The PDK used here is ASAP7 with modified .lib files: the timing, capacitance and power values were changed, while the .lef, .gds and wire RC files are unchanged. All results below are for the modified .lib, and differ from what the original PDK gives.

--- config.mk ---
export PLATFORM = asap7
export DESIGN_NAME = event_scheduler
export DESIGN_NICKNAME = d
export VERILOG_FILES = /design/src/rtl/event_scheduler.sv
export SDC_FILE = /design/constraint.sdc
export NUM_CORES = 1
export LEC_CHECK = 0
export BUFFER_PORTS_ARGS = -buffer_cell BUFx4_ASAP7_75t_R
export CAP_MARGIN = 30
export CORE_MARGIN = 1.2
export CORE_UTILIZATION = 45
export CORNER = TC
export CTS_BUF_LIST = BUFx2_ASAP7_75t_R BUFx4_ASAP7_75t_R BUFx8_ASAP7_75t_R
export CTS_CLUSTER_DIAMETER = 10
export CTS_CLUSTER_SIZE = 14
export DETAILED_ROUTE_END_ITERATION = 16
export GPL_TIMING_DRIVEN = 0
export PLACE_DENSITY = 0.68
export SLEW_MARGIN = 20
export SYNTH_ARGS = -nofsm -noshare
export SYNTH_HDL_FRONTEND = slang
export SYNTH_SLANG_ARGS = --single-unit
export TC_NLDM_LIB_FILES = /design/modified/asap7sc7p5t_AO_RVT_TT_nldm_211120.lib /design/modified/asap7sc7p5t_INVBUF_RVT_TT_nldm_220122.lib /design/modified/asap7sc7p5t_OA_RVT_TT_nldm_211120.lib /design/modified/asap7sc7p5t_SIMPLE_RVT_TT_nldm_211120.lib /design/modified/asap7sc7p5t_SEQ_RVT_TT_nldm_220123.lib
--- constraint.sdc ---
# times in ps, capacitances in fF
create_clock -name clk -period 630 [get_ports clk]
set_input_delay 94.5 -clock clk [delete_from_list [all_inputs] [get_ports clk]]
set_output_delay 94.5 -clock clk [all_outputs]
set_load 1 [all_outputs]
--- src/rtl/event_scheduler.sv ---
// event_scheduler: round-robin serialiser of gated event pulses onto a
// single valid/ready report port, with one pending slot per channel.
module event_scheduler #(
  parameter int NUM_CH = 4,
  parameter int CNT_W  = 8
) (
  input  logic                      clk,
  input  logic                      reset,
  input  logic [NUM_CH-1:0]         ch_enable,
  input  logic [NUM_CH-1:0]         ev_in,
  input  logic                      clear_drop,
  input  logic                      out_ready,
  output logic                      out_valid,
  output logic [$clog2(NUM_CH)-1:0] out_ch,
  output logic [NUM_CH-1:0]         pending,
  output logic [CNT_W-1:0]          drop_cnt,
  output logic                      busy
);

  localparam int IDX_W = $clog2(NUM_CH);
  localparam int SUM_W = CNT_W + 5;

  logic [IDX_W-1:0]  ptr;
  logic [IDX_W-1:0]  ptr_next;
  logic [IDX_W-1:0]  winner;
  logic [IDX_W-1:0]  idx;
  logic [IDX_W-1:0]  out_ch_next;
  logic [NUM_CH-1:0] pend_eff;
  logic [NUM_CH-1:0] acc;
  logic [NUM_CH-1:0] consumed;
  logic [NUM_CH-1:0] drop;
  logic [NUM_CH-1:0] pending_next;
  logic              found;
  logic              load;
  logic              out_valid_next;
  logic [SUM_W-1:0]  sum;
  logic [CNT_W-1:0]  drop_next;

  assign pend_eff = pending & ch_enable;
  assign acc      = ev_in & ch_enable;
  assign load     = (!out_valid || out_ready) && (|pend_eff);

  // search starts at ptr and wraps, so the last winner goes to the back
  always_comb begin
    winner = '0;
    found  = 1'b0;
    idx    = '0;
    for (int k = 0; k < NUM_CH; k++) begin
      idx = IDX_W'((int'(ptr) + k) % NUM_CH);
      if (!found && pend_eff[idx]) begin
        winner = idx;
        found  = 1'b1;
      end
    end
  end

  assign consumed = load ? (NUM_CH'(1) << winner) : '0;

  assign pending_next = ch_enable & ((pending & ~consumed) | acc);
  assign drop         = acc & pending & ~consumed;

  always_comb begin
    out_valid_next = out_valid;
    out_ch_next    = out_ch;
    ptr_next       = ptr;
    if (load) begin
      out_valid_next = 1'b1;
      out_ch_next    = winner;
      ptr_next       = (winner == IDX_W'(NUM_CH - 1)) ?
                       '0 : winner + IDX_W'(1);
    end else if (out_ready) begin
      out_valid_next = 1'b0;
    end
  end

  // wide sum lets overflow show in the top bits before saturating
  always_comb begin
    sum = SUM_W'(drop_cnt);
    for (int i = 0; i < NUM_CH; i++) begin
      sum = sum + SUM_W'(drop[i]);
    end
    if (clear_drop) begin
      drop_next = '0;
    end else if (|sum[SUM_W-1:CNT_W]) begin
      drop_next = '1;
    end else begin
      drop_next = sum[CNT_W-1:0];
    end
  end

  always_ff @(posedge clk or posedge reset) begin
    if (reset) begin
      pending   <= '0;
      out_valid <= 1'b0;
      out_ch    <= '0;
      drop_cnt  <= '0;
      ptr       <= '0;
    end else begin
      pending   <= pending_next;
      out_valid <= out_valid_next;
      out_ch    <= out_ch_next;
      drop_cnt  <= drop_next;
      ptr       <= ptr_next;
    end
  end

  assign busy = (|pending) | out_valid;

endmodule

--- asap7_excerpts/config.mk ---
# Some lines of asap7/config.mk
# A value set with ?= is a default, which the design's own settings replace.
export DONT_USE_CELLS          = *x1p*_ASAP7* *xp*_ASAP7*
export DONT_USE_CELLS          += SDF* ICG*
export MIN_ROUTING_LAYER       ?= M2
export MIN_CLK_ROUTING_LAYER   ?= M4
export MAX_ROUTING_LAYER       ?= M7
--- asap7_excerpts/tech.lef ---
# Some lines of asap7/lef/asap7_tech_1x_201209.lef
LAYER M2
  TYPE ROUTING ;
  DIRECTION HORIZONTAL ;
  WIDTH 0.018 ;
  PITCH 0.045 0.036 ;
END M2
LAYER M3
  TYPE ROUTING ;
  DIRECTION VERTICAL ;
  PITCH 0.036 ;
  WIDTH 0.018 ;
END M3
LAYER M4
  TYPE ROUTING ;
  DIRECTION HORIZONTAL ;
  PITCH 0.048 ;
  WIDTH 0.024 ;
END M4
LAYER M5
  TYPE ROUTING ;
  DIRECTION VERTICAL ;
  PITCH 0.048 ;
  WIDTH 0.024 ;
END M5
LAYER M6
  TYPE ROUTING ;
  DIRECTION HORIZONTAL ;
  PITCH 0.064 ;
  WIDTH 0.032 ;
END M6
LAYER M7
  TYPE ROUTING ;
  DIRECTION VERTICAL ;
  PITCH 0.064 ;
  WIDTH 0.032 ;
  TYPE ROUTING ;
  DIRECTION VERTICAL ;
END M7
# Some lines of asap7/lef/asap7sc7p5t_28_R_1x_220121a.lef
SITE asap7sc7p5t
  CLASS CORE ;
  SIZE 0.054 BY 0.270 ;
END asap7sc7p5t
--- asap7_excerpts/setRC.tcl ---
# Some lines of asap7/setRC.tcl
# kohm/um and fF/um, for estimates until the routed wires are extracted.
set_layer_rc -layer M2 -resistance 4.62311E-02 -capacitance 1.84542E-01
set_layer_rc -layer M3 -resistance 3.63251E-02 -capacitance 1.53955E-01
set_layer_rc -layer M4 -resistance 2.03083E-02 -capacitance 1.89434E-01
set_layer_rc -layer M5 -resistance 1.93005E-02 -capacitance 1.71593E-01
set_layer_rc -layer M6 -resistance 1.18619E-02 -capacitance 1.76146E-01
set_layer_rc -layer M7 -resistance 1.25311E-02 -capacitance 1.47030E-01
set_wire_rc -signal -resistance 3.23151E-02 -capacitance 1.73323E-01
set_wire_rc -clock -resistance 5.13971E-02 -capacitance 1.44549E-01
--- asap7_excerpts/modified/cells.lib ---
/* modified .lib: these are not the original PDK's values */
/* An excerpt, not the whole library; the values are the modified ones that the flow read. Cells:
   for some kinds of gate, the type with the most total area after synthesis (run 1). Some cells of
   the worst setup path after synthesis (run 1) are included. Some of that path's arcs have their
   delay table, with only the index points near the path's slews and loads. Of an arc's conditions,
   only those that set its delay on the path are kept. Further tables are examples, with their first
   few index points only. Units and nominal conditions, the same in each file, are given once.
   Everything else is left out. */
/* /design/modified/asap7sc7p5t_AO_RVT_TT_nldm_211120.lib (modified) */
library (asap7sc7p5t_AO_RVT_TT_nldm_211120) {
  delay_model : table_lookup;
  capacitive_load_unit (1,ff);
  leakage_power_unit : "1pW";
  time_unit : "1ps";
  voltage_unit : "1V";
  input_threshold_pct_fall : 50;
  input_threshold_pct_rise : 50;
  nom_voltage : 0.7;
  output_threshold_pct_fall : 50;
  output_threshold_pct_rise : 50;
  slew_lower_threshold_pct_fall : 10;
  slew_lower_threshold_pct_rise : 10;
  slew_upper_threshold_pct_fall : 90;
  slew_upper_threshold_pct_rise : 90;
  lu_table_template (delay_template_7x7_x1) {
    variable_1 : input_net_transition;
    variable_2 : total_output_net_capacitance;
  }
  power_lut_template (power_template_7x7_x1) {
    variable_1 : input_transition_time;
    variable_2 : total_output_net_capacitance;
  }
  cell (AOI21x1_ASAP7_75t_R) {
    area : 0.11664;
    leakage_power () {
      value : 231.065;
    }
    pin (Y) {
      direction : output;
      function : "(!A1 * !B) + (!A2 * !B)";
      max_capacitance : 23.04;
      timing () {
        related_pin : "A2";
        timing_sense : negative_unate;
        timing_type : combinational;
        cell_rise (delay_template_7x7_x1) {
          index_1 ("5, 10, 20");
          index_2 ("0.36, 0.72, 1.44");
          values ( \
            "9.60973, 11.1762, 14.2599", \
            "11.1235, 12.6709, 15.7927", \
            "13.5913, 15.3868, 18.715" \
          );
        }
      }
      internal_power () {
        related_pin : "B";
        when : "(!A1 * !A2)";
        rise_power (power_template_7x7_x1) {
          index_1 ("5, 10");
          index_2 ("0.36, 0.72, 1.44");
          values ( \
            "0.215608, 0.218963, 0.223057", \
            "0.210725, 0.214898, 0.218673" \
          );
        }
      }
    }
    pin (A1) {
      direction : input;
      capacitance : 1.16815;
      rise_capacitance : 1.15377;
      fall_capacitance : 1.16815;
    }
    pin (A2) {
      direction : input;
      capacitance : 1.01145;
      rise_capacitance : 1.01145;
      fall_capacitance : 1.01059;
    }
    pin (B) {
      direction : input;
      capacitance : 1.19109;
      rise_capacitance : 1.19109;
      fall_capacitance : 1.18902;
    }
  }
}
/* /design/modified/asap7sc7p5t_INVBUF_RVT_TT_nldm_220122.lib (modified) */
library (asap7sc7p5t_INVBUF_RVT_TT_nldm_211120) {
  lu_table_template (delay_template_7x7_x1) {
    variable_1 : input_net_transition;
    variable_2 : total_output_net_capacitance;
  }
  power_lut_template (power_template_7x7_x1) {
    variable_1 : input_transition_time;
    variable_2 : total_output_net_capacitance;
  }
  cell (BUFx6f_ASAP7_75t_R) {
    area : 0.1458;
    leakage_power () {
      value : 703.948;
    }
    pin (Y) {
      direction : output;
      function : "A";
      max_capacitance : 184.32;
      timing () {
        related_pin : "A";
        timing_sense : positive_unate;
        timing_type : combinational;
        cell_fall (delay_template_7x7_x1) {
          index_1 ("20, 40");
          index_2 ("5.76, 11.52");
          values ( \
            "25.3572, 29.4264", \
            "31.9705, 36.1811" \
          );
        }
      }
    }
    pin (A) {
      direction : input;
      capacitance : 1.27504;
      rise_capacitance : 1.27379;
      fall_capacitance : 1.27504;
    }
  }
  cell (INVx1_ASAP7_75t_R) {
    area : 0.04374;
    leakage_power () {
      value : 61.3906;
    }
    pin (Y) {
      direction : output;
      function : "!A";
      max_capacitance : 46.08;
      timing () {
        related_pin : "A";
        timing_sense : negative_unate;
        timing_type : combinational;
        cell_fall (delay_template_7x7_x1) {
          index_1 ("5, 10, 20, 40, 80, 160");
          index_2 ("0.72, 1.44, 2.88");
          values ( \
            "6.30544, 8.81603, 13.732", \
            "8.09867, 10.6676, 15.5786", \
            "10.6114, 14.043, 19.3218", \
            "13.9325, 18.7137, 25.8124", \
            "18.2254, 24.9038, 34.8564", \
            "23.6444, 32.8008, 46.5838" \
          );
        }
      }
      internal_power () {
        related_pin : "A";
        rise_power (power_template_7x7_x1) {
          index_1 ("5, 10");
          index_2 ("0.72, 1.44, 2.88");
          values ( \
            "0.0729456, 0.0748542, 0.0761436", \
            "0.0697422, 0.0715428, 0.0720942" \
          );
        }
      }
    }
    pin (A) {
      direction : input;
      capacitance : 0.576533;
      rise_capacitance : 0.576533;
      fall_capacitance : 0.576272;
    }
  }
}
/* /design/modified/asap7sc7p5t_OA_RVT_TT_nldm_211120.lib (modified) */
library (asap7sc7p5t_OA_RVT_TT_nldm_211120) {
  lu_table_template (delay_template_7x7_x1) {
    variable_1 : input_net_transition;
    variable_2 : total_output_net_capacitance;
  }
  cell (OA21x2_ASAP7_75t_R) {
    area : 0.10206;
    leakage_power () {
      value : 357.422;
    }
    pin (Y) {
      direction : output;
      function : "(A1 * B) + (A2 * B)";
      max_capacitance : 92.16;
    }
    pin (A1) {
      direction : input;
      capacitance : 0.549137;
      rise_capacitance : 0.541674;
      fall_capacitance : 0.549137;
    }
    pin (A2) {
      direction : input;
      capacitance : 0.579042;
      rise_capacitance : 0.578085;
      fall_capacitance : 0.579042;
    }
    pin (B) {
      direction : input;
      capacitance : 0.566927;
      rise_capacitance : 0.566927;
      fall_capacitance : 0.55946;
    }
  }
  cell (OAI21x1_ASAP7_75t_R) {
    area : 0.11664;
    pin (Y) {
      direction : output;
      function : "(!A1 * !A2) + (!B)";
      max_capacitance : 46.08;
      timing () {
        related_pin : "A1";
        timing_sense : negative_unate;
        timing_type : combinational;
        cell_rise (delay_template_7x7_x1) {
          index_1 ("20, 40, 80");
          index_2 ("1.44, 2.88, 5.76");
          values ( \
            "22.709, 29.9052, 43.938", \
            "29.5968, 38.1679, 52.5451", \
            "38.9286, 50.3438, 68.5919" \
          );
        }
      }
    }
    pin (A1) {
      direction : input;
      capacitance : 1.10128;
      rise_capacitance : 1.10128;
      fall_capacitance : 1.08608;
    }
    pin (A2) {
      direction : input;
      capacitance : 0.942972;
      rise_capacitance : 0.942972;
      fall_capacitance : 0.942898;
    }
    pin (B) {
      direction : input;
      capacitance : 1.23818;
      rise_capacitance : 1.23606;
      fall_capacitance : 1.23818;
    }
  }
}
/* /design/modified/asap7sc7p5t_SIMPLE_RVT_TT_nldm_211120.lib (modified) */
library (asap7sc7p5t_SIMPLE_RVT_TT_nldm_211120) {
  lu_table_template (delay_template_7x7_x1) {
    variable_1 : input_net_transition;
    variable_2 : total_output_net_capacitance;
  }
  cell (AND2x2_ASAP7_75t_R) {
    area : 0.08748;
    leakage_power () {
      value : 181.241;
    }
    pin (Y) {
      direction : output;
      function : "(A * B)";
      max_capacitance : 92.16;
      timing () {
        related_pin : "A";
        timing_sense : positive_unate;
        timing_type : combinational;
        cell_rise (delay_template_7x7_x1) {
          index_1 ("5, 10");
          index_2 ("1.44, 2.88");
          values ( \
            "20.4065, 24.1694", \
            "21.6785, 25.4301" \
          );
        }
      }
    }
    pin (A) {
      direction : input;
      capacitance : 0.497826;
      rise_capacitance : 0.497826;
      fall_capacitance : 0.484206;
    }
    pin (B) {
      direction : input;
      capacitance : 0.542112;
      rise_capacitance : 0.541806;
      fall_capacitance : 0.542112;
    }
  }
  cell (FAx1_ASAP7_75t_R) {
    area : 0.20412;
    leakage_power () {
      value : 447.719;
    }
    pin (CON) {
      direction : output;
      function : "(!A * !B) + (!A * !CI) + (!B * !CI)";
      max_capacitance : 46.08;
      timing () {
        related_pin : "CI";
        timing_sense : negative_unate;
        timing_type : combinational;
        when : "(!A * B)";
        cell_rise (delay_template_7x7_x1) {
          index_1 ("20, 40");
          index_2 ("0.72, 1.44, 2.88");
          values ( \
            "26.3229, 33.0404, 46.0534", \
            "33.6103, 40.5656, 53.5848" \
          );
        }
      }
    }
    pin (SN) {
      direction : output;
      function : "(A * B * !CI) + (A * !B * CI) + (!A * B * CI) + (!A * !B * !CI)";
      max_capacitance : 46.08;
    }
    pin (A) {
      direction : input;
      capacitance : 1.91831;
      rise_capacitance : 1.91445;
      fall_capacitance : 1.91831;
    }
    pin (B) {
      direction : input;
      capacitance : 2.09655;
      rise_capacitance : 2.09565;
      fall_capacitance : 2.09655;
    }
    pin (CI) {
      direction : input;
      capacitance : 1.56918;
      rise_capacitance : 1.56692;
      fall_capacitance : 1.56918;
    }
  }
  cell (NAND2x1_ASAP7_75t_R) {
    area : 0.08748;
    leakage_power () {
      value : 109.483;
    }
    pin (Y) {
      direction : output;
      function : "(!A) + (!B)";
      max_capacitance : 46.08;
      timing () {
        related_pin : "A";
        timing_sense : negative_unate;
        timing_type : combinational;
        cell_rise (delay_template_7x7_x1) {
          index_1 ("5, 10, 20");
          index_2 ("0.72, 1.44, 2.88");
          values ( \
            "9.54693, 12.274, 17.593", \
            "11.1251, 13.9417, 19.2429", \
            "14.4906, 17.2541, 22.6211" \
          );
        }
      }
    }
    pin (A) {
      direction : input;
      capacitance : 0.752539;
      rise_capacitance : 0.752539;
      fall_capacitance : 0.725018;
    }
    pin (B) {
      direction : input;
      capacitance : 0.752652;
      rise_capacitance : 0.751521;
      fall_capacitance : 0.752652;
    }
  }
  cell (NOR2x1_ASAP7_75t_R) {
    area : 0.08748;
    leakage_power () {
      value : 93.5516;
    }
    pin (Y) {
      direction : output;
      function : "(!A * !B)";
      max_capacitance : 46.08;
      timing () {
        related_pin : "A";
        timing_sense : negative_unate;
        timing_type : combinational;
        cell_rise (delay_template_7x7_x1) {
          index_1 ("5, 10, 20");
          index_2 ("0.72, 1.44, 2.88");
          values ( \
            "9.49606, 12.3667, 18.0219", \
            "11.0345, 13.9278, 19.6124", \
            "13.4771, 16.6966, 22.4117" \
          );
        }
      }
    }
    pin (A) {
      direction : input;
      capacitance : 1.08147;
      rise_capacitance : 1.04084;
      fall_capacitance : 1.08147;
    }
    pin (B) {
      direction : input;
      capacitance : 1.09855;
      rise_capacitance : 1.09855;
      fall_capacitance : 1.09589;
    }
  }
  cell (OR3x1_ASAP7_75t_R) {
    area : 0.08748;
    leakage_power () {
      value : 97.7986;
    }
    pin (Y) {
      direction : output;
      function : "(A) + (B) + (C)";
      max_capacitance : 46.08;
      timing () {
        related_pin : "C";
        timing_sense : positive_unate;
        timing_type : combinational;
        cell_fall (delay_template_7x7_x1) {
          index_1 ("5, 10, 20, 40, 80");
          index_2 ("0.72, 1.44, 2.88, 5.76");
          values ( \
            "42.2205, 47.6189, 56.5907, 72.1327", \
            "43.9017, 49.3329, 58.3177, 73.8141", \
            "47.0554, 52.479, 61.4266, 76.9736", \
            "52.6241, 58.1012, 67.1107, 82.6139", \
            "60.5978, 66.3076, 75.63, 91.4026" \
          );
        }
      }
    }
    pin (A) {
      direction : input;
      capacitance : 0.467292;
      rise_capacitance : 0.467292;
      fall_capacitance : 0.465635;
    }
    pin (B) {
      direction : input;
      capacitance : 0.436919;
      rise_capacitance : 0.427977;
      fall_capacitance : 0.436919;
    }
    pin (C) {
      direction : input;
      capacitance : 0.437145;
      rise_capacitance : 0.427369;
      fall_capacitance : 0.437145;
    }
  }
  cell (TIEHIx1_ASAP7_75t_R) {
    area : 0.04374;
    leakage_power () {
      value : 1.19249;
    }
    pin (H) {
      direction : output;
      function : "1";
    }
  }
  cell (XNOR2x2_ASAP7_75t_R) {
    area : 0.16038;
    leakage_power () {
      value : 402.113;
    }
    pin (Y) {
      direction : output;
      function : "(A * B) + (!A * !B)";
      max_capacitance : 92.16;
      timing () {
        related_pin : "A";
        timing_sense : positive_unate;
        timing_type : combinational;
        when : "B";
        cell_rise (delay_template_7x7_x1) {
          index_1 ("5, 10, 20");
          index_2 ("1.44, 2.88, 5.76");
          values ( \
            "23.2379, 27.1596, 33.8944", \
            "24.4631, 28.3843, 35.1205", \
            "26.8487, 30.757, 37.4681" \
          );
        }
      }
    }
    pin (A) {
      direction : input;
      capacitance : 0.797577;
      rise_capacitance : 0.794082;
      fall_capacitance : 0.797577;
    }
    pin (B) {
      direction : input;
      capacitance : 0.771085;
      rise_capacitance : 0.771085;
      fall_capacitance : 0.685331;
    }
  }
}
/* /design/modified/asap7sc7p5t_SEQ_RVT_TT_nldm_220123.lib (modified) */
library (asap7sc7p5t_SEQ_RVT_TT_nldm_220123) {
  lu_table_template (delay_template_7x7) {
    variable_1 : input_net_transition;
    variable_2 : total_output_net_capacitance;
  }
  power_lut_template (passive_power_template_7x1) {
    variable_1 : input_transition_time;
  }
  cell (DFFASRHQNx1_ASAP7_75t_R) {
    area : 0.37908;
    leakage_power () {
      value : 334.724;
    }
    pin (QN) {
      direction : output;
      function : "IQN";
      max_capacitance : 46.08;
      timing () {
        related_pin : "CLK";
        timing_sense : non_unate;
        timing_type : rising_edge;
        cell_rise (delay_template_7x7) {
          index_1 ("5, 10, 20");
          index_2 ("0.72, 1.44, 2.88");
          values ( \
            "62.0561, 68.3318, 78.6519", \
            "64.1429, 70.4167, 80.7438", \
            "68.203, 74.4976, 84.8136" \
          );
        }
      }
    }
    pin (CLK) {
      direction : input;
      capacitance : 0.439754;
      rise_capacitance : 0.439754;
      fall_capacitance : 0.438041;
      internal_power () {
        when : "(!D * !RESETN * !SETN * !QN)";
        rise_power (passive_power_template_7x1) {
          index_1 ("5, 10");
          values ( \
            "0.234972, 0.232415" \
          );
        }
      }
    }
    pin (D) {
      direction : input;
      capacitance : 0.533595;
      rise_capacitance : 0.533595;
      fall_capacitance : 0.530817;
    }
    pin (RESETN) {
      direction : input;
      capacitance : 0.7028;
      rise_capacitance : 0.7028;
      fall_capacitance : 0.700458;
    }
    pin (SETN) {
      direction : input;
      capacitance : 1.02548;
      rise_capacitance : 1.02338;
      fall_capacitance : 1.02548;
    }
    ff (IQN,IQNN) {
      clear : "!SETN";
      clocked_on : "CLK";
      next_state : "!D";
      preset : "!RESETN";
    }
  }
}
(results with the modified .lib)
==> Yosys cells after proc, flatten, opt, wreduce, memory -nomap -nowiden <==
Cells that the tools add are included.
{ "classes": {"add_sub_neg": 8, "order_cmp": 4, "n_eq_ne": 1, "shift": 1, "n_mux": 21, "bitwise_logic": 9, "n_reduce_logical": 13} }
{ "op_table": {"columns": ["op", "count"], "rows": [
  ["4-bit bitwise AND", 6],
  ["8-bit two-way mux", 2],
  ["11-bit by 1-bit adder with 12-bit output", 1],
  ["2-bit by 3-bit < comparator with 1-bit output (second input constant)", 4],
  ["10-bit by 1-bit adder with 11-bit output", 1],
  ["9-bit by 1-bit adder with 10-bit output", 1],
  ["2-bit two-way mux", 5],
  ["8-bit by 1-bit adder with 9-bit output", 1],
  ["1-bit two-way mux", 9],
  ["1-bit binary-select mux with 2-bit select", 4],
  ["4-bit OR reduction", 2],
  ["5-bit OR reduction", 1],
  ["2-bit by 1-bit adder with 2-bit output (second input constant)", 2],
  ["2-bit adder (second input constant)", 2],
  ["1-bit logical AND", 4],
  ["1-bit logical NOT", 4],
  ["4-bit two-way mux", 1],
  ["4-bit inverter", 1],
  ["4-bit bitwise OR", 1],
  ["1-bit by 2-bit << shifter with 4-bit output (first input constant)", 1],
  ["2-bit equality test (second input constant)", 1],
  ["2-bit nonzero test", 1],
  ["1-bit logical OR", 1],
  ["1-bit bitwise OR", 1]
]} }
{ "totals": {"ff_bits": 17, "input_bits": 12, "out_inout_bits": 16, "elab_cells": 62} }

==> Logic depth before layout (Yosys ltp) <==
Gate-level depths: netlist (run 1).
{ "logic_depth": {"depth_word": 24, "depth_mapped": 16, "depth_no_buf": 15} }

==> Worst setup path after synthesis (run 1) <==
Ideal clock, no wire load.
{ "synth_timing": {"path_type": "input to register", "startpoint": "input ch_enable[2]", "endpoint": "register drop_cnt[0]", "setup_time_ps": 34.3, "arrival_ps": 632.3, "required_ps": 595.7, "path_slack_ps": -36.6, "path_stages": 16, "n_path_buf": 1, "cell_sequence": "INVx1 -> OR3x1 -> AO21x1 -> AO21x1 -> OAI21x1 -> FAx1 -> INVx1 -> FAx1 -> INVx1 -> FAx1 -> INVx1 -> OR3x1 -> OR3x1 -> OR3x1 -> BUFx6f -> AOI21x1"} }
{ "synth_via": {"elab_chain_cells": 24} }
{ "synth_rtl": {"columns": ["element", "line", "rtl"], "rows": [
  ["start, declared", "9", "input logic [NUM_CH-1:0] ch_enable,"],
  ["4-bit bitwise AND", "39", "assign pend_eff = pending & ch_enable;"],
  ["1-bit binary-select mux with 2-bit select", "50", "if (!found && pend_eff[idx]) begin"],
  ["1-bit two-way mux (not written as such)", "50", null],
  ["1-bit two-way mux", "50", null],
  ["1-bit logical NOT", "50", null],
  ["1-bit logical AND", "50", null],
  ["1-bit two-way mux", "50", null],
  ["1-bit logical NOT", "50", null],
  ["(+9 left out)", null, null],
  ["8-bit by 1-bit adder with 9-bit output", "80", "sum = sum + SUM_W'(drop[i]);"],
  ["9-bit by 1-bit adder with 10-bit output", "80", null],
  ["10-bit by 1-bit adder with 11-bit output", "80", null],
  ["11-bit by 1-bit adder with 12-bit output (*)", "80", null],
  ["5-bit OR reduction", "84", "end else if (|sum[SUM_W-1:CNT_W]) begin"],
  ["8-bit two-way mux (*)", "84", null],
  ["8-bit two-way mux (*)", "82", "if (clear_drop) begin"],
  ["via drop_next[0]", "37", "logic [CNT_W-1:0] drop_next;"],
  ["end signal, assigned", "102", "drop_cnt <= drop_next;"],
  ["end, declared", "16", "output logic [CNT_W-1:0] drop_cnt,"]
]} }
Mark *: on every way through the listed nets, which the timed path passes. The rest lies on a longest branch. The select of a mux whose other input is x is not followed.
A chain may end at the register's enable or synchronous reset.

==> Final worst setup path (run 1) <==
{ "layout_timing": {"startpoint": "register ptr[1]", "endpoint": "register drop_cnt[0]"} }
{ "layout_via": {"elab_chain_cells": 23} }
{ "layout_rtl": {"columns": ["element", "line", "rtl"], "rows": [
  ["start, declared", "23", "logic [IDX_W-1:0] ptr;"],
  ["start signal, assigned", "103", "ptr <= ptr_next;"],
  ["branches (longest 11 deep; another with 2-bit by 1-bit adder with 2-bit output)", null, null],
  ["2-bit two-way mux (*)", "50", null],
  ["1-bit by 2-bit << shifter with 4-bit output (*)", "57", "assign consumed = load ? (NUM_CH'(1) << winner) : '0;"],
  ["4-bit two-way mux (*)", "57", null],
  ["4-bit inverter (*)", "60", "assign drop = acc & pending & ~consumed;"],
  ["4-bit bitwise AND (*)", "60", null],
  ["8-bit by 1-bit adder with 9-bit output", "80", null],
  ["9-bit by 1-bit adder with 10-bit output", "80", null],
  ["10-bit by 1-bit adder with 11-bit output", "80", null],
  ["11-bit by 1-bit adder with 12-bit output (*)", "80", null],
  ["5-bit OR reduction", "84", null],
  ["8-bit two-way mux (*)", "84", null],
  ["8-bit two-way mux (*)", "82", null],
  ["via drop_next[0]", "37", null]
]} }
Mark *: on every way through the listed nets, which the timed path passes. The select of a mux whose other input is x is not followed.

==> Cells and area after synthesis (run 1), for the excerpt's cell types <==
{ "synth_cells_by_type": {"columns": ["cell", "count", "total_area_um2"], "rows": [
  ["DFFASRHQNx1", 17, 6.444],
  ["AOI21x1", 10, 1.166],
  ["INVx1", 23, 1.006],
  ["OA21x2", 7, 0.714],
  ["OR3x1", 8, 0.700],
  ["FAx1", 3, 0.612],
  ["NAND2x1", 6, 0.525],
  ["XNOR2x2", 3, 0.481],
  ["AND2x2", 4, 0.350],
  ["OAI21x1", 3, 0.350],
  ["NOR2x1", 2, 0.175],
  ["BUFx6f", 1, 0.146],
  ["TIEHIx1", 1, 0.044],
  ["types not in the excerpt (20)", 33, 3.630],
  ["total", 121, 16.344]
]} }

==> Worst setup path after synthesis (run 1), arc by arc <==
Ideal clock, no wire load.
{ "synth_path_start": {"path_type": "input to register", "port_arrival_ps": 94.5} }
{ "synth_arcs": {"columns": ["cell", "arc", "edges", "input_transition_ps", "output_load_fF", "arc_delay_ps", "t_out_ps"], "rows": [
  ["INVx1", "A->Y", "rise->fall", 0.0, 0.44, 3.5, 98.0],
  ["OR3x1", "C->Y", "fall->fall", 4.1, 0.60, 41.0, 139.1],
  ["AO21x1", "A2->Y", "fall->fall", 17.9, 2.24, 31.2, 170.3],
  ["AO21x1", "A1->Y", "fall->fall", 21.4, 4.51, 42.1, 212.3],
  ["OAI21x1", "A1->Y", "fall->rise", 37.8, 2.10, 32.7, 245.0],
  ["FAx1", "B->CON", "rise->fall", 39.9, 1.76, 37.5, 282.5],
  ["FAx1", "CON->SN", "fall->rise", 44.6, 0.58, 24.4, 306.9],
  ["INVx1", "A->Y", "rise->fall", 42.1, 2.10, 22.3, 329.2],
  ["FAx1", "B->CON", "fall->rise", 24.9, 1.58, 38.5, 367.7],
  ["INVx1", "A->Y", "rise->fall", 55.3, 1.57, 21.8, 389.5],
  ["FAx1", "CI->CON", "fall->rise", 24.3, 1.37, 34.0, 423.5],
  ["INVx1", "A->Y", "rise->fall", 54.6, 0.44, 13.3, 436.9],
  ["OR3x1", "C->Y", "fall->fall", 15.2, 1.12, 48.6, 485.5],
  ["OR3x1", "C->Y", "fall->fall", 23.1, 1.45, 53.4, 538.9],
  ["OR3x1", "C->Y", "fall->fall", 26.5, 1.28, 53.0, 591.9],
  ["BUFx6f", "A->Y", "fall->fall", 24.6, 6.69, 27.5, 619.5],
  ["AOI21x1", "A2->Y", "fall->rise", 13.6, 0.53, 12.8, 632.3]
]} }
{ "synth_path_end": {"arrival_ps": 632.3, "required_ps": 595.7, "path_slack_ps": -36.6} }

(results with the modified .lib)
==> results of run 1 <==
-- report_power, final --
group	switching (mW)	internal, mW	leakage, nW	total, mW
combinational	0.0162	0.0144	27.1	0.0307
clock	0.0109	0.00421	0.475	0.0151
sequential	0.00360	0.0236	3.11	0.0272
-- cells in the final DEF, fill, tap and decap left out, drive strengths merged --
cell type / n
OAI21: 3
NAND3: 1
AOI21: 10
XOR2: 1
AO21: 6
AND3: 5
INV: 28
AOI22: 1
XNOR2: 3
DFFASRHQN: 17
NOR2: 2
AND2: 4
AOI211: 1
BUF: 50
NAND2: 6
OR3: 8
OR2: 1
OA211: 2
MAJ: 1
AND4: 2
AND5: 1
OAI22: 1
AO22: 3
AO32: 1
OA22: 1
FA: 3
TIEHI: 17
OA21: 7
-- state kept, by name, summed over array words and instances, names as in the netlist --
signal     count
drop_cnt       8
out_ch         2
out_valid      1
pending        4
ptr            2
-- worst paths after layout --
| kind | startpoint | slack [ps] | endpoint |
|---|---|---|---|
| setup / recovery | ptr[1] | -15 | drop_cnt[0] |
| hold / removal | clear_drop | 63 | drop_cnt[7] |
| setup reg to reg | ptr[1] | -15 | drop_cnt[0] |
| hold reg to reg | drop_cnt[7] | 76 | drop_cnt[7] |
| max in group asynchronous | reset | 524 | ptr[0] |
| min in group asynchronous | reset | 72 | drop_cnt[6] |
-- layout make-up --
class,instances,area (µm²),area share [%]
buffer,2,0.2187,0.9464
clock buffer,3,0.2187,0.9464
clock inverter,1,0.08748,0.3785
inverter,27,1.327,5.741
multi-input combinational,74,8.529,36.91
sequential,17,6.444,27.89
tap,42,1.225,5.300
tie,17,0.7436,3.218
timing repair buffer,45,4.316,18.68
-- timing repair --
action                                 in CTS  in global routing
setup endpoints to repair                   7                  7
setup buffers                              11                  8
pin swaps                                  13                 11
resized for setup                           4                  0
endpoints found under the hold margin       0                  0
-- cells by family (layout without fill, tap and decap cells) --
family | after synthesis | after routing | share of synthesized area (%)
and+or+nand+nor | 30 | 30 | 17.57
DFF | 17 | 17 | 39.43
adders and majority gates | 4 | 4 | 4.550
buffers and inverters | 29 | 78 | 9.010
AOI/OAI and AO/OA | 36 | 36 | 25.25
other | 1 | 17 | 0.2676
xor gates and xnor gates | 4 | 4 | 3.925
-- routing by layer --
| layer | track usage (%) | up-vias |
|---|---|---|
| M7 | 0 | - |
| M6 | 0 | 0 |
| M5 | 3.236 | 0 |
| M4 | 2.206 | 24 |
| M3 | 12.39 | 66 |
| M2 | 14.32 | 703 |
| M1 | - | 508 |
-- worst register-to-register path, delay by kind of cell, from the launching register on --
kind,cells,stage delay (ps)
buffers and inverters,5,104
and+or+nand+nor,4,201
DFF,1,87
adders and majority gates,3,126
AOI/OAI and AO/OA,4,107
-- stage by stage --
step | hold WS [ps] | setup WS (ps) | cell area (µm²) | instances
floorplan | 71.15 | -10.86 | 17.13 | 137
global placement | 74.55 | -68.87 | 21.01 | 205
detailed placement | 77.88 | -75.01 | 21.01 | 205
CTS | 61.12 | -33.29 | 22.41 | 220
global route | 59.77 | -39.89 | 23.11 | 228
finish | 62.66 | -15.44 | 23.11 | 228
==> run metrics, run 1 <==
outcome=finished with violations; violated checks=negative setup slack; share of layout cells above drive strength 1=44.62%; Iteration-0 DRC Markers=14; Setup CP Type=reg2reg; PwrDens=3160 nW/µm²; TritonCTS clock tree=built; routed wl M4=26 µm; Lkg Pwr=30.67 nW; Worst setup EP type=flip-flop; Ant. Diodes=0; Slowest Stage Delay on Critical Path=87 ps; Top Ports=28; Starting Density=48.53%; clk buf depth=2; row cnt=21; Slew @ Worst Pin=142.3 ps; Mapped Cells=121; GR Util All Layers=6.502%; Worst Path Buf+Inv=5; HPWL after DPL=272.1 µm; number of fill cells=191; max_slew headroom=55.54%; DR pass1 iterations=2; Worst IR Drop VDD=1.169 mV; largest net degree at the start of global routing=18; Fin. Hold Viols=0; Tot Pwr=0.07302 mW; DR top layer=M5; Final period util=102.5%; first-pass GRT wire length=581 µm; Max Clk Rate=1549 MHz; CTS H-tree lvls=1; Worst-Skew Late Latency=50 ps; mean number of vias per cell=5.706; hold depth=2; RSZ-0062 raised after global routing=true; fin crit period=645.4 ps; Area contributors post-synth=DFFASRHQNx1, AOI21x1, INVx1; detailed-route DRC error count=0; Die Area=71.00 µm²; Top FF cell, synth=DFFASRHQNx1; Setup-failing EPs final=7; top-area cell type share of the netlist area=39.43%; final WL=349 µm; cells along the critical path=INVx2 > OR3x1 > AO21x2 > AO21x2 > OAI21x1 > FAx1 > INVx1 > FAx1 > INVx1 > FAx1 > INVx1 > OR3x1 > OR3x1 > OR3x1 > BUFx6f > AOI21x1; total CTS buffers=3; Mapped Area=16.34 µm²; clock-pin transition on the worst setup and hold timing paths=36 ps; delay-heaviest family, CP=simple AND/OR/NAND/NOR gates; hold buffers post-CTS=0; # Max-Cap Violations=0; core footprint=33.68 µm²; Synth top cells by count=INVx1, DFFASRHQNx1, AOI21x1; number of port buffers=26; syn_area_per_cell=0.1351 µm²; vias in the first global route=1287; Wirelength per Cell=1.531 µm; M3 WL post-DR=165 µm; Crit path top cell by count=OR3x1; Worst path depth=16; crit path DAT=674 ps; Num Clock Sinks=17; final core occ=68.61%; count leader, synth=INVx1; number of nets still failing antenna checks after routing=0; CP max stage cell=DFFASRHQNx1; via count=1301; Worst EP required=658 ps; die extent in x=8.426 µm; sequential fraction of the synthesis area=39.43%; routability cong.=0.4896; setup_tns=-104.9 ps; post-route setup slack=-15.44 ps; synth warn=1; skew final=4.836 ps; synthesis-to-finish area growth=41.39%; Final #Nets=202; DIE HEIGHT=8.426 µm; root buffer cell=BUFx2; CP Max Fanout=6; Worst setup SP type=flip-flop; Post-synth ARST share=100.0%; wire length on M2=130 µm; r2r worst-path depth=16; area leader, netlist=DFFASRHQNx1; Synth Register Bits=17; Hold Crit Class=in2reg; final slew viol count=0; gr ovfl total=0; Yosys cell types=33
Note: power is estimated with default switching activity, not from simulation.
==> inputs of run 2 (changes only) <==
==> constraint.sdc (replaced) <==
# times in ps, capacitances in fF
create_clock -name clk -period 630 [get_ports clk]
set_input_delay 94.5 -clock clk [delete_from_list [all_inputs] [get_ports clk]]
set_output_delay 94.5 -clock clk [all_outputs]
set_load 10 [all_outputs]
(results with the modified .lib)
==> run metrics, run 2 (same netlist as run 1, synthesis figures left out) <==
outcome=finished with violations; violated checks=negative setup slack; Largest register FFs=8 (unchanged); cells along the critical path=INVx2 > OR3x1 > AO21x2 > AO21x2 > OAI21x1 > FAx1 > INVx1 > FAx1 > INVx1 > FAx1 > INVx1 > OR3x1 > OR3x1 > OR3x1 > BUFx6f > AOI21x1; Setup CP Type=reg2reg; delay-heaviest family, CP=simple AND/OR/NAND/NOR gates; detailed-route DRC error count=0 (unchanged); GR Util All Layers=6.408% (-0.095 points); Tot Pwr=0.08251 mW (+13%); Final period util=104.0% (+1.5 points); vias in the first global route=1302 (+1.2%); Slew @ Worst Pin=145.8 ps (+3.542 ps); Worst EP required=657 ps (about the same); die extent in x=8.426 µm (unchanged); max_slew headroom=54.43% (-1.1 points); hold buffers post-CTS=0 (unchanged); Setup-failing EPs final=7 (unchanged); core footprint=33.68 µm² (unchanged); routability cong.=0.4813 (-1.7%); number of port buffers=26 (unchanged); Starting Density=48.53% (unchanged); number of nets still failing antenna checks after routing=0 (unchanged); Wirelength per Cell=1.511 µm (-1.3%); Largest Register=drop_cnt; post-route setup slack=-24.97 ps (-9.535 ps); RSZ-0062 raised after global routing=true; worst slack at placement=-82.33 ps (-7.313 ps); CP max stage cell=DFFASRHQNx1; skew final=3.809 ps (-1.027 ps); synthesis-to-finish area growth=41.93%; TritonCTS clock tree=built; final WL=343 µm (-1.7%); # Max-Cap Violations=0 (unchanged); Ant. Diodes=0 (unchanged); Slowest Stage Delay on Critical Path=84 ps (-3 ps); DR pass1 iterations=3 (+1); PwrDens=3557 nW/µm² (+13%); Fin. Hold Viols=0 (unchanged); Worst IR Drop VDD=1.197 mV (+2.5%); total CTS buffers=3 (unchanged); DIE HEIGHT=8.426 µm (unchanged); fin crit period=655.0 ps (+9.535 ps); HPWL after DPL=267 µm (-1.9%); row cnt=21 (unchanged); root buffer cell=BUFx2; Worst setup SP type=flip-flop; biggest regs=drop_cnt: 8 flops, pending: 4 flops; most frequent cells in the layout=BUFx4, INVx1, DFFASRHQNx1, TIEHIx1, BUFx3; CP Max Fanout=6 (unchanged); share of layout cells above drive strength 1=44.86% (+0.24 points); Num Clock Sinks=17 (unchanged); clock-pin transition on the worst setup and hold timing paths=34 ps (-2 ps); Iteration-0 DRC Markers=30 (+16); setup_tns=-162.2 ps (-57.33 ps); Crit path top cell by count=OR3x1; Lkg Pwr=30.76 nW (+0.32%); Die Area=71.00 µm² (unchanged); clk buf depth=2 (unchanged); Max Clk Rate=1527 MHz (-1.5%); largest net degree at the start of global routing=18 (unchanged); CTS H-tree lvls=1 (unchanged); mean number of vias per cell=5.687 (-0.33%); first-pass GRT wire length=572 µm (-1.5%); Worst setup EP type=flip-flop; Hold Crit Class=in2reg; via count=1291 (-0.77%); crit path DAT=682 ps (+8 ps); number of fill cells=188 (-1.6%); Worst-Skew Late Latency=49 ps (about the same); final slew viol count=0 (unchanged); most common cell after layout, fill and taps aside=BUFx4; Worst Path Buf+Inv=5 (unchanged); Final #Nets=201 (-0.50%); gr ovfl total=0 (unchanged); Top Ports=28 (unchanged)
-- run 2: cell types whose count changed in the layout (fill, tap and decap cells not counted), sizes merged --
cell | previous run | this run
BUF | 50 | 49
-- run 2: final cells by class --
type,instances,area [µm²],share of cell area (%)
timing repair buffer,44,4.345,18.73
tie,17,0.7436,3.206
sequential,17,6.444,27.78
tap,42,1.225,5.280
buffer,2,0.2187,0.9428
clock buffer,3,0.2187,0.9428
multi-input combinational,74,8.646,37.27
clock inverter,1,0.05832,0.2514
inverter,27,1.298,5.594
-- run 2: path summary, 6_finish.rpt --
check	slack (ps)	depth (start not counted)	endpoint	from
setup reg to reg	-25	16	drop_cnt[1]	ptr[1]
hold reg to reg	74	1	drop_cnt[7]	drop_cnt[7]
min in group asynchronous	75	2	drop_cnt[7]	reset
setup / recovery	-25	16	drop_cnt[1]	ptr[1]
hold / removal	64	2	drop_cnt[4]	clear_drop
max in group asynchronous	523	2	pending[2]	reset
-- run 2: routing by layer --
layer	vias up	track usage [%]	routed length, µm
M7	-	0	0
M3	72	13.72	178
M5	0	2.738	18
M2	694	12.79	114
M1	506	-	-
M6	0	0	0
M4	19	2.087	32
-- run 2: through the flow --
step | std cells | hold WS (ps) | instance area, µm² | utilization, %
2_1_floorplan | 137 | 71.15 | 17.18 | -
4_1_cts | 223 | 63.46 | 22.79 | 67.66
6_report | 227 | 64.45 | 23.20 | 68.87
3_5_place_dp | 205 | 76.25 | 21.05 | 62.51
3_3_place_gp | 205 | 74.22 | 21.05 | 62.51
5_1_grt | 227 | 63.04 | 23.20 | 68.87
-- run 2: report_power, final --
part | switching (mW) | total (mW) | leakage (nW) | internal, mW
sequential | 0.00343 | 0.0271 | 3.11 | 0.0237
combinational | 0.0256 | 0.0411 | 27.2 | 0.0154
clock | 0.0104 | 0.0144 | 0.413 | 0.00400
total | 0.0394 | 0.0825 | 30.8 | 0.0431
-- run 2: timing repair --
action / CTS / global route
gates resized for setup: 7 / 0
setup buffers: 14 / 4
setup endpoints to repair: 7 / 7
pin swaps: 19 / 10
==> inputs of run 3 (changes only) <==
--- a/config.mk
+++ b/config.mk
@@ -5,6 +5,7 @@
 export SDC_FILE = /design/constraint.sdc
 export NUM_CORES = 1
 export LEC_CHECK = 0
+export ABC_AREA = 1
 export BUFFER_PORTS_ARGS = -buffer_cell BUFx4_ASAP7_75t_R
 export CAP_MARGIN = 30
 export CORE_MARGIN = 1.2
@@ -15,7 +16,8 @@
 export CTS_CLUSTER_SIZE = 14
 export DETAILED_ROUTE_END_ITERATION = 16
 export GPL_TIMING_DRIVEN = 0
-export PLACE_DENSITY = 0.68
+export MAX_ROUTING_LAYER = M5
+export PLACE_DENSITY = 0.66
 export SLEW_MARGIN = 20
 export SYNTH_ARGS = -nofsm -noshare
 export SYNTH_HDL_FRONTEND = slang
(results with the modified .lib)
==> run metrics, run 3 <==
Lkg Pwr=32.45 nW (+5.5%); Yosys cell types=30 (-9.1%); Num Clock Sinks=17 (unchanged); area of the multi-input gates=13.82 µm² (+60%); setup_tns=0 ps (+162.2 ps); Slowest Stage Delay on Critical Path=80 ps (-3 ps); delay-heaviest family, CP=simple AND/OR/NAND/NOR gates; Worst-Skew Late Latency=49 ps (about the same); die extent in x=9.443 µm (+12%); Reg-to-Reg End=drop_cnt[0]; # Max-Cap Violations=0 (unchanged); mean number of vias per cell=5.581 (-1.9%); r2r worst-path depth=19 (+3); gr ovfl total=0 (unchanged); skew final=3.540 ps (-0.2690 ps); Final #Nets=238 (+18%); Worst setup EP type=flip-flop; largest net degree at the start of global routing=18 (unchanged); clk buf depth=2 (unchanged); synthesis-to-finish area growth=30.11%; CTS H-tree lvls=1 (unchanged); Slew @ Worst Pin=145.5 ps (-0.3565 ps); GRT Max-Usage Layer=M2; DR pass1 iterations=2 (-1); Worst IR Drop VDD=1.400 mV (+17%); worst setup path startpoint=ptr[0]; Post-synth ARST share=100.0% (unchanged); Ant. Diodes=0 (unchanged); CP max stage cell=DFFASRHQNx1; most frequent cells in the layout=NAND2x1, BUFx4, INVx1; hold buffers post-CTS=0 (unchanged); TritonCTS clock tree=built; GR Util All Layers=7.855% (+1.4 points); count leader, synth=NAND2x1; outcome=finished, final reports clean; final WL=409 µm (+19%); CP Max Fanout=8 (+2); Wirelength per Cell=1.504 µm (-0.49%); clock-pin transition on the worst setup and hold timing paths=34 ps (about the same); Top Ports=28 (unchanged); PwrDens=7247 nW/µm² (+100%); Iteration-0 DRC Markers=15 (-50%); area leader, netlist=DFFASRHQNx1; detailed-route DRC error count=0 (unchanged); fin crit period=622.3 ps (-32.63 ps); core footprint=47.02 µm² (+40%); Synth top cells by count=NAND2x1, INVx1, NAND3x1; Final period util=98.78% (-5.2 points); Tot Pwr=0.2105 mW (+160%); Worst setup SP type=flip-flop; sequential fraction of the synthesis area=28.87% (-11 points); crit path DAT=650 ps (-32 ps); top-area cell type share of the netlist area=28.87% (-11 points); Compound-Gate Fraction of Synth Area=10.06% (-15 points); Mapped Area=22.32 µm² (+37%); cells along the critical path=BUFx12 > XNOR2x1 > NAND3x1 > NAND2x2 > NAND2x1 > NAND3x1 > NAND2x2 > NAND3x2 > NAND3x1 > FAx1 > INVx1 > FAx1 > INVx1 > FAx1 > AND3x2 > NAND2x1 > OR4x1 > BUFx3 > AOI21x1; Synth Register Bits=17 (unchanged); Worst Path Buf+Inv=4 (-1); Worst path depth=19 (+3); Mapped Cells=161 (+33%); GR Util M4=1.977% (-0.11 points); R2R Setup Slk=8 ps (+33 ps); number of port buffers=26 (unchanged); total CTS buffers=3 (unchanged); Starting Density=47.47% (-1.1 points); XOR/XNOR share of the synthesized area=4.442% (+0.52 points); crit path capture=drop_cnt[0]; Largest Register=drop_cnt; largest family of logic cells by synthesized area=simple AND/OR/NAND/NOR gates; Worst EP required=658 ps (about the same); first-pass GRT wire length=682 µm (+19%); Fin. Hold Viols=0 (unchanged); RSZ-0062 raised after global routing=true; syn_area_per_cell=0.1386 µm² (+2.6%); Area contributors post-synth=DFFASRHQNx1, NAND3x1, NAND2x1; number of nets still failing antenna checks after routing=0 (unchanged); GRT M3 Usage=12.14% (-1.6 points); synth warn=1 (unchanged); vias in the first global route=1500 (+15%); grt M2 use=13.58% (+0.79 points); Adder-Cell Fraction of Synth Area=2.743% (-1.8 points); final slew viol count=0 (unchanged); biggest regs=drop_cnt: 8 flops, pending: 4 flops; Die Area=89.17 µm² (+26%); Top FF cell, synth=DFFASRHQNx1; Crit Reg-Reg Startpoint=ptr[0]; Simple-Gate Fraction of Synth Area=43.44% (+26 points); root buffer cell=BUFx2; Setup CP Type=reg2reg; most common cell after layout, fill and taps aside=NAND2x1; HPWL after DPL=333.7 µm (+25%); Hold WS=61.11 ps (-3.342 ps); row cnt=25 (+19%); DIE HEIGHT=9.443 µm (+12%); Max Clk Rate=1607 MHz (+5.2%); via count=1518 (+18%); Hold Crit Class=in2reg; Largest register FFs=8 (unchanged); routability cong.=0.5277 (+9.6%); Setup-failing EPs final=0 (-7); FF/Latch Area=6.444 µm² (unchanged); max_slew headroom=54.55% (+0.11 points); share of layout cells above drive strength 1=39.19% (-5.7 points); number of fill cells=254 (+35%)
==> run 3: changes by cell type in the layout (fill, tap and decap cells not counted), moves of 4 or more <==
cell	change
NAND2x1	+26
NAND3x1	+16
NAND2x2	+9
INVx2	+7
NAND3x2	+7
OR3x1	-7
OA21x2	-5
AND2x2	-4
AND3x1	-4
==> run 3: worst min path at each step <==
stage / start / to / slack (ps) / cells past startpoint
6_report: ev_in[0] / pending[0] / 61 / 3
5_1_grt: ev_in[0] / pending[0] / 58 / 3
4_1_cts: ev_in[0] / pending[0] / 60 / 3
3_5_place_dp: drop_cnt[7] / drop_cnt[7] / 81 / 1
3_3_place_gp: drop_cnt[7] / drop_cnt[7] / 79 / 1
2_1_floorplan: drop_cnt[7] / drop_cnt[7] / 75 / 1
==> run 3: area by class of cell <==
cell class                      instances  share of cell area [%]
Multi-Input combinational cell        104                   47.59
Buffer                                  4                   1.606
Timing Repair Buffer                   41                   13.65
Clock inverter                          1                  0.2008
Inverter                               35                   6.426
Tie cell                               17                   2.560
Clock buffer                            3                  0.7530
Sequential cell                        17                   22.19
Tap cell                               50                   5.020
==> run 3: kinds of logic (layout without fill, tap and decap cells) <==
| logic type | Yosys count | in the layout |
|---|---|---|
| adder cells (fa/ha/maj) | 3 | 3 |
| buffers and inverters | 39 | 84 |
| flip-flops | 17 | 17 |
| AND/OR/NAND/NOR | 75 | 75 |
| AO/OA/AOI/OAI | 20 | 20 |
| XOR/XNOR | 6 | 6 |
| other | 1 | 17 |
==> run 3: routing by layer <==
metal  part of all wire (%)  wire [µm]
M5                      3.2         13
M6                        0          0
M3                       50        204
M2                       40        162
M7                        0          0
M4                      6.8         28
==> run 3: where the power goes <==
group / internal [mW] / switching [mW] / leakage (nW)
Clock: 0.00400 / 0.0105 / 0.413
Combinational: 0.0534 / 0.108 / 28.9
Sequential: 0.0302 / 0.00474 / 3.14
==> run 3: worst register-to-register path: cells and delay by family, from the launching register on <==
family	cells	stage delay, ps
compound gates	1	17
flops	1	80
simple gates	10	222
xor+xnor	1	36
buf+inv	4	117
fa+ha+maj	3	129
==> run 3: timing repair <==
item                       in CTS  in global routing
gates resized for setup         7                  0
setup endpoints to repair       6                  6
setup buffers                  12                  3
pin swaps                      12                  9
cloned                          0                  0
==> run 3: metrics by stage <==
step           utilization (%)  area [µm²]  std cells  setup WS (ps)
2_1_floorplan                -       23.02        177          9.962
3_3_place_gp             57.71       27.13        253         -25.73
3_5_place_dp             57.71       27.13        253         -34.70
4_1_cts                  61.21       28.78        269         -1.066
5_1_grt                  61.77       29.04        272         -17.95
6_report                 61.77       29.04        272          7.663
